==> config.mk <==
export PLATFORM = ihp-sg13g2
export DESIGN_NAME = calc_params_scheduler
export DESIGN_NICKNAME = d
export VERILOG_FILES = /design/src/rtl/calc_sched_pkg.sv /design/src/rtl/calc_sched_next_axis.sv /design/src/rtl/calc_params_scheduler.sv
export SDC_FILE = /design/constraint.sdc
export NUM_CORES = 2
export LEC_CHECK = 0
export BUFFER_PORTS_ARGS = -buffer_cell sg13g2_buf_1
export CORE_ASPECT_RATIO = 0.5
export CORE_MARGIN = 20
export CORE_UTILIZATION = 23
export CTS_CLUSTER_SIZE = 6
export DETAILED_ROUTE_END_ITERATION = 10
export HOLD_SLACK_MARGIN = 0.12
export PLACE_DENSITY = 0.4
export RECOVER_POWER = 50
export SYNTH_ARGS = -nofsm -noshare
export SYNTH_HDL_FRONTEND = slang
export SYNTH_SLANG_ARGS = --single-unit
==> constraint.sdc <==
create_clock -name clk -period 1.79 [get_ports clk]
set_clock_uncertainty 0.05 [all_clocks]
set_input_delay 0.358 -clock clk [delete_from_list [all_inputs] [get_ports clk]]
set_output_delay 0.358 -clock clk [all_outputs]
set_load 0.05 [all_outputs]
==> src/rtl/calc_sched_pkg.sv <==
// Shared types and defaults for the calc_new_parameters axis scheduler.
package calc_sched_pkg;

  localparam int unsigned N_AXES_DEF   = 5;
  localparam int unsigned N_PARAMS_DEF = 5;
  localparam int unsigned WIDTH_DEF    = 32;

  localparam int unsigned AX_X  = 0;
  localparam int unsigned AX_Y  = 1;
  localparam int unsigned AX_Z  = 2;
  localparam int unsigned AX_E0 = 3;
  localparam int unsigned AX_E1 = 4;

  typedef enum logic [1:0] {
    IDLE     = 2'd0,
    WAIT_FIN = 2'd1,
    GAP      = 2'd2,
    DONE     = 2'd3
  } state_t;

  // Bits needed to hold values 0..n-1, never less than one.
  function automatic int unsigned idx_w(input int unsigned n);
    return (n > 1) ? $clog2(n) : 1;
  endfunction

endpackage

==> src/rtl/calc_sched_next_axis.sv <==
// Priority finder: lowest enabled axis above base (or at base when inclusive).
module calc_sched_next_axis
  import calc_sched_pkg::*;
#(
  parameter int unsigned N_AXES = N_AXES_DEF,
  localparam int unsigned AXW   = idx_w(N_AXES)
) (
  input  logic [N_AXES-1:0] mask,
  input  logic [AXW-1:0]    base,
  input  logic              inclusive,
  output logic [AXW-1:0]    idx_c,
  output logic              none_c
);

  // Scan downwards so the lowest qualifying index is the last one written.
  always_comb begin
    idx_c  = '0;
    none_c = 1'b1;
    for (int i = int'(N_AXES) - 1; i >= 0; i--) begin
      if (mask[i] && ((i > int'(base)) || (inclusive && (i == int'(base))))) begin
        idx_c  = AXW'(i);
        none_c = 1'b0;
      end
    end
  end

endmodule

==> src/rtl/calc_params_scheduler.sv <==
// Time-shares one external parameter calculator across N_AXES parameter sets,
// issuing enabled axes in ascending order with a level start/finish handshake.
module calc_params_scheduler
  import calc_sched_pkg::*;
#(
  parameter int unsigned N_AXES     = N_AXES_DEF,
  parameter int unsigned N_PARAMS   = N_PARAMS_DEF,
  parameter int unsigned WIDTH      = WIDTH_DEF,
  parameter int unsigned GAP_CYCLES = 20,
  parameter int unsigned TIMEOUT    = 65535,
  localparam int unsigned AXW       = idx_w(N_AXES)
) (
  input  logic                                     clk,
  input  logic                                     reset,
  input  logic                                     start,
  input  logic [N_AXES-1:0]                        axis_en,
  input  logic [N_AXES-1:0][N_PARAMS-1:0][WIDTH-1:0] params,
  output logic                                     cu_start,
  output logic [N_PARAMS-1:0][WIDTH-1:0]           cu_params,
  input  logic                                     cu_finish,
  input  logic [N_PARAMS-1:0][WIDTH-1:0]           cu_new_par,
  output logic [N_AXES-1:0][N_PARAMS-1:0][WIDTH-1:0] new_par,
  output logic                                     busy,
  output logic                                     finish,
  output logic                                     done,
  output logic [N_AXES-1:0]                        axis_done,
  output logic [N_AXES-1:0]                        axis_err,
  output logic [AXW-1:0]                           cur_axis
);

  localparam int unsigned TW = idx_w(TIMEOUT + 1);
  localparam int unsigned GW = idx_w(GAP_CYCLES + 1);

  state_t          state_q, state_d;
  logic [N_AXES-1:0] en_q, en_d;
  logic [TW-1:0]   timer_q, timer_d;
  logic [GW-1:0]   gap_q, gap_d;

  logic                                      cu_start_d;
  logic [N_PARAMS-1:0][WIDTH-1:0]            cu_params_d;
  logic [N_AXES-1:0][N_PARAMS-1:0][WIDTH-1:0] new_par_d;
  logic                                      busy_d, finish_d, done_d;
  logic [N_AXES-1:0]                         axis_done_d, axis_err_d;
  logic [AXW-1:0]                            cur_axis_d;

  logic [N_AXES-1:0] find_mask;
  logic [AXW-1:0]    find_base;
  logic              find_incl;
  logic [AXW-1:0]    nx_idx;
  logic              nx_none;
  logic              timeout_c;

  // In IDLE the first axis comes from the live enables; afterwards from the latched mask.
  assign find_mask = (state_q == IDLE) ? axis_en : en_q;
  assign find_base = (state_q == IDLE) ? '0 : cur_axis;
  assign find_incl = (state_q == IDLE);

  calc_sched_next_axis #(.N_AXES(N_AXES)) u_next (
    .mask      (find_mask),
    .base      (find_base),
    .inclusive (find_incl),
    .idx_c     (nx_idx),
    .none_c    (nx_none)
  );

  assign timeout_c = (TIMEOUT != 0) && (timer_q == TW'(TIMEOUT - 1));

  always_ff @(posedge clk) begin
    if (reset) begin
      state_q   <= IDLE;
      en_q      <= '0;
      timer_q   <= '0;
      gap_q     <= '0;
      cu_start  <= 1'b0;
      cu_params <= '0;
      new_par   <= '0;
      busy      <= 1'b0;
      finish    <= 1'b0;
      done      <= 1'b0;
      axis_done <= '0;
      axis_err  <= '0;
      cur_axis  <= '0;
    end else begin
      state_q   <= state_d;
      en_q      <= en_d;
      timer_q   <= timer_d;
      gap_q     <= gap_d;
      cu_start  <= cu_start_d;
      cu_params <= cu_params_d;
      new_par   <= new_par_d;
      busy      <= busy_d;
      finish    <= finish_d;
      done      <= done_d;
      axis_done <= axis_done_d;
      axis_err  <= axis_err_d;
      cur_axis  <= cur_axis_d;
    end
  end

  always_comb begin
    state_d     = state_q;
    en_d        = en_q;
    timer_d     = timer_q;
    gap_d       = gap_q;
    cu_start_d  = cu_start;
    cu_params_d = cu_params;
    new_par_d   = new_par;
    busy_d      = busy;
    finish_d    = finish;
    done_d      = 1'b0;
    axis_done_d = axis_done;
    axis_err_d  = axis_err;
    cur_axis_d  = cur_axis;

    unique case (state_q)
      IDLE: begin
        if (start) begin
          en_d        = axis_en;
          axis_done_d = '0;
          axis_err_d  = '0;
          for (int a = 0; a < int'(N_AXES); a++) begin
            if (!axis_en[a]) new_par_d[a] = params[a];
          end
          if (nx_none) begin
            state_d  = DONE;
            finish_d = 1'b1;
            done_d   = 1'b1;
            busy_d   = 1'b0;
          end else begin
            busy_d      = 1'b1;
            cur_axis_d  = nx_idx;
            cu_params_d = params[nx_idx];
            cu_start_d  = 1'b1;
            timer_d     = '0;
            state_d     = WAIT_FIN;
          end
        end
      end

      WAIT_FIN: begin
        if (!start) begin
          state_d    = IDLE;
          cu_start_d = 1'b0;
          busy_d     = 1'b0;
        end else if (cu_finish || timeout_c) begin
          // A result arriving on the expiry cycle still counts as a success.
          cu_start_d = 1'b0;
          gap_d      = '0;
          if (cu_finish) begin
            new_par_d[cur_axis]   = cu_new_par;
            axis_done_d[cur_axis] = 1'b1;
          end else begin
            axis_err_d[cur_axis] = 1'b1;
          end
          if (nx_none) begin
            state_d  = DONE;
            finish_d = 1'b1;
            done_d   = 1'b1;
            busy_d   = 1'b0;
          end else begin
            state_d = GAP;
          end
        end else if (timer_q != '1) begin
          timer_d = timer_q + TW'(1);
        end
      end

      GAP: begin
        if (!start) begin
          state_d    = IDLE;
          cu_start_d = 1'b0;
          busy_d     = 1'b0;
        end else if ((gap_q == GW'(GAP_CYCLES)) && !cu_finish) begin
          cur_axis_d  = nx_idx;
          cu_params_d = params[nx_idx];
          cu_start_d  = 1'b1;
          timer_d     = '0;
          state_d     = WAIT_FIN;
        end else if (gap_q != GW'(GAP_CYCLES)) begin
          gap_d = gap_q + GW'(1);
        end
      end

      DONE: begin
        if (!start) begin
          state_d  = IDLE;
          finish_d = 1'b0;
        end
      end

      default: state_d = IDLE;
    endcase
  end

endmodule

==> reports/metrics.cfg <==
[sta]
fanout_violations=1
fmax_mhz=552.5
worst_pin_slew_ns=0.3866
fin_crit_sh=1.011
period_needed_ns=1.810
worst_slew_margin_rel=0.8458
rsz0062_at_grt=yes
slew_violations=0
whs_ns=0.2315
finalHoldViolCount=0
setup_ws_ns=-0.01999
setup_viol=9

[finish]
fin_util=0.3470
drive_gt1_frac=0.1089
final_cells=10400
postLayoutCellArea_um2=151100
final_nets=11320
area_delta_synth_final_pct=49.65

[floorplan]
initial_core_util=0.2318
nWellTaps=0
ios=1946
die_y_um=508.5
die_w_um=976.9
fp-row-count=123
dieArea_um2=496700
core_um2=435400

[clocking]
cts_buffers=209
clk_pin_slew_ns=0.03
clock-sinks=1004
clk_latency_ns=0.41
cts_root_buf=buf_16
cts_tree=built
clk_path_buf_depth=4
h-tree-depth=5

[synthesis]
synth_cell_type_count=37
ys_seq_elements=1004
synth.most_common_cell=nor2_1
yosys.area.top_type=dfrbpq_1
ys_seq_area_frac=0.4872
synth-warning-count=1
syn-instance-count=6074
synth_top_area_frac=0.4872
synth_area_leaders=dfrbpq_1 (49%), nor2_1 (8.0%), a221oi_1 (7.0%)
synth.avg_cell_area_um2=16.62
synth_flop_cell=dfrbpq_1
synth_commonest_cells=nor2_1 (1118), dfrbpq_1 (1004), a21oi_1 (672)
netlist_area_um2=100900

[worst_setup_path]
critPathMostFrequentCell=buf_8
setup.worst_path.end_class=flop
cp_max_fo=8
rr_startpoint=state_q[0]$_SDFFE_PP0P_
startpoint=axis_en[3]
arrival_ns=2.03
worst_path_largest_cell_delay_ns=0.39
path_cells=dlygate4sd3_1 -> buf_1 -> nand2_2 -> and2_1 -> o21ai_1 -> buf_2 -> buf_8 -> buf_8 -> buf_8 -> buf_4 -> buf_1 -> a21o_1 -> a21oi_1 -> nor4_2
start_kind=input port
worst-r2r-cell-count=11
regToRegSetupSlack_ns=0.07
timing.critical_path.required_ns=2.01
worst_path_max_delay_cell=dlygate4sd3_1
path_class=in2reg
r2r_end=cu_params[62]$_SDFFE_PP0P_

[outcome]
outcome=finished with violations
violations=max-fanout violations, negative setup slack

[route]
ant_nets=0
drtIter0Drc=5947
via_per_inst=6.291
finalWirelength_um=546100
wl_metal2_um=273600
dr_wl_metal3_um=234000
wl_metal4_um=32270
wire_per_inst_um=52.51
route.vias.total=65430
drc=0
drt_pass1_iterations=6

[worst_hold_path]
worstHoldPathType=reg2reg
worstHoldStart=axis_err[2]$_SDFFE_PP0P_
min_path_cells=2
hold_path_end=axis_err[2]$_SDFFE_PP0P_

[power]
leakage_nw=18690
vdd_drop_max_mv=25.45
power.density_nw_per_um2=511.8

[global_routing]
grt_overflow=0
grt_max_degree=9
grt_pass1_vias=64090
grt_use_total=0.1346
antenna_found_initial=114
grt_pass1_wl_um=700300

[place]
place_inst=9452
routabilityCongestion=0.5974
portBuffers=1945
dp_hpwl_um=470100
place_area_um2=128600

[run]
maxCapViolations=0

## cells by family (layout without fill, tap and decap cells)
family                 after synthesis  count (layout)  share of synthesized area
multiplexers                       158             158                    0.02912
buffers and inverters              816            4114                    0.08908
AND/OR/NAND/NOR                   2415            2415                     0.2109
other                                1            1030                 0.00007190
flip-flops                        1004            1004                     0.4872
XOR/XNOR                             9               9                   0.001294
AO/OA/AOI/OAI                     1671            1671                     0.1822
## final cells by class
cell class              instances  area (µm²)
multi-input cells            4253       42890
diodes                         26       141.5
inverters                      11       59.88
clock buffers                 233       10570
fillers                     28720      284300
tie cells                    1004        7287
repair buffers               3869       40910
clock inverters                 1       10.89
flip-flops and latches       1004       49190
## flip-flops by register name (all words and copies together) (netlist names), 2 cells and up
name,cells
cu_params,160
timer_q,16
state_q,2
gap_q,5
axis_done,5
en_q,4
cur_axis,3
new_par,800
axis_err,5
## what timing repair did
item	4_1_cts	5_1_grt
hold endpoints to repair	710	8
pin swaps	6	26
setup buffers	3	9
resized for setup	14	78
setup endpoints to repair	84	505
hold buffers	671	8
## where the power goes
part,internal (W),switching (W),total (W)
registers,0.0328,0.000956,0.0338
logic,0.00541,0.0100,0.0155
clock network,0.0189,0.00916,0.0281
## metal layers
metal	share of wire	global-route usage
Metal2	0.50	0.3221
Metal3	0.43	0.2121
Metal5	0.012	0.005124
Metal4	0.059	0.009576
## critical path, delay by kind of cell
| kind | cells | cell delay (ns) |
|---|---|---|
| and+or+nand+nor | 3 | 0.29 |
| buffers and inverters | 8 | 1.12 |
| AOI/OAI and AO/OA | 3 | 0.26 |
## metrics by stage
stage	TNS (ns)	setup slack (ns)	power (W)
after floorplan	0	0.06549	0.04190
after global placement	-86.91	-0.2176	0.04813
after detailed placement	-92.26	-0.2575	0.04811
after CTS	0	0.0003957	0.07712
after global routing	-0.4962	-0.04541	0.07939
final	-0.1027	-0.01999	0.07731
## cell usage in the layout (no fill, tap or decap), types with 146 or more instances in the layout
master         instances
and2_1               169
buf_8                226
tiehi               1004
a221oi_1             485
buf_1               2539
a21oi_1              660
o21ai_1              349
nand2_1              186
nor3_1               485
buf_2                240
dlygate4sd3_1        679
buf_16               272
nor2_1              1112
or2_1                164
buf_4                146
dfrbpq_1            1000
a21o_1               158
## how the worst max path moves through the flow
stage | endpoint | slack [ns] | depth (start not counted)
6_report | cu_params[69]$_SDFFE_PP0P_ | -0.02 | 14
5_1_grt | cu_params[42]$_SDFFE_PP0P_ | -0.05 | 11
4_1_cts | cu_params[32]$_SDFFE_PP0P_ | 0.0004 | 12
3_5_place_dp | cu_params[50]$_SDFFE_PP0P_ | -0.26 | 13
3_3_place_gp | new_par[267]$_SDFFE_PP0P_ | -0.22 | 10
2_1_floorplan | cu_params[41]$_SDFFE_PP0P_ | 0.07 | 13
No activity file was read; power rests on OpenSTA's default activity.
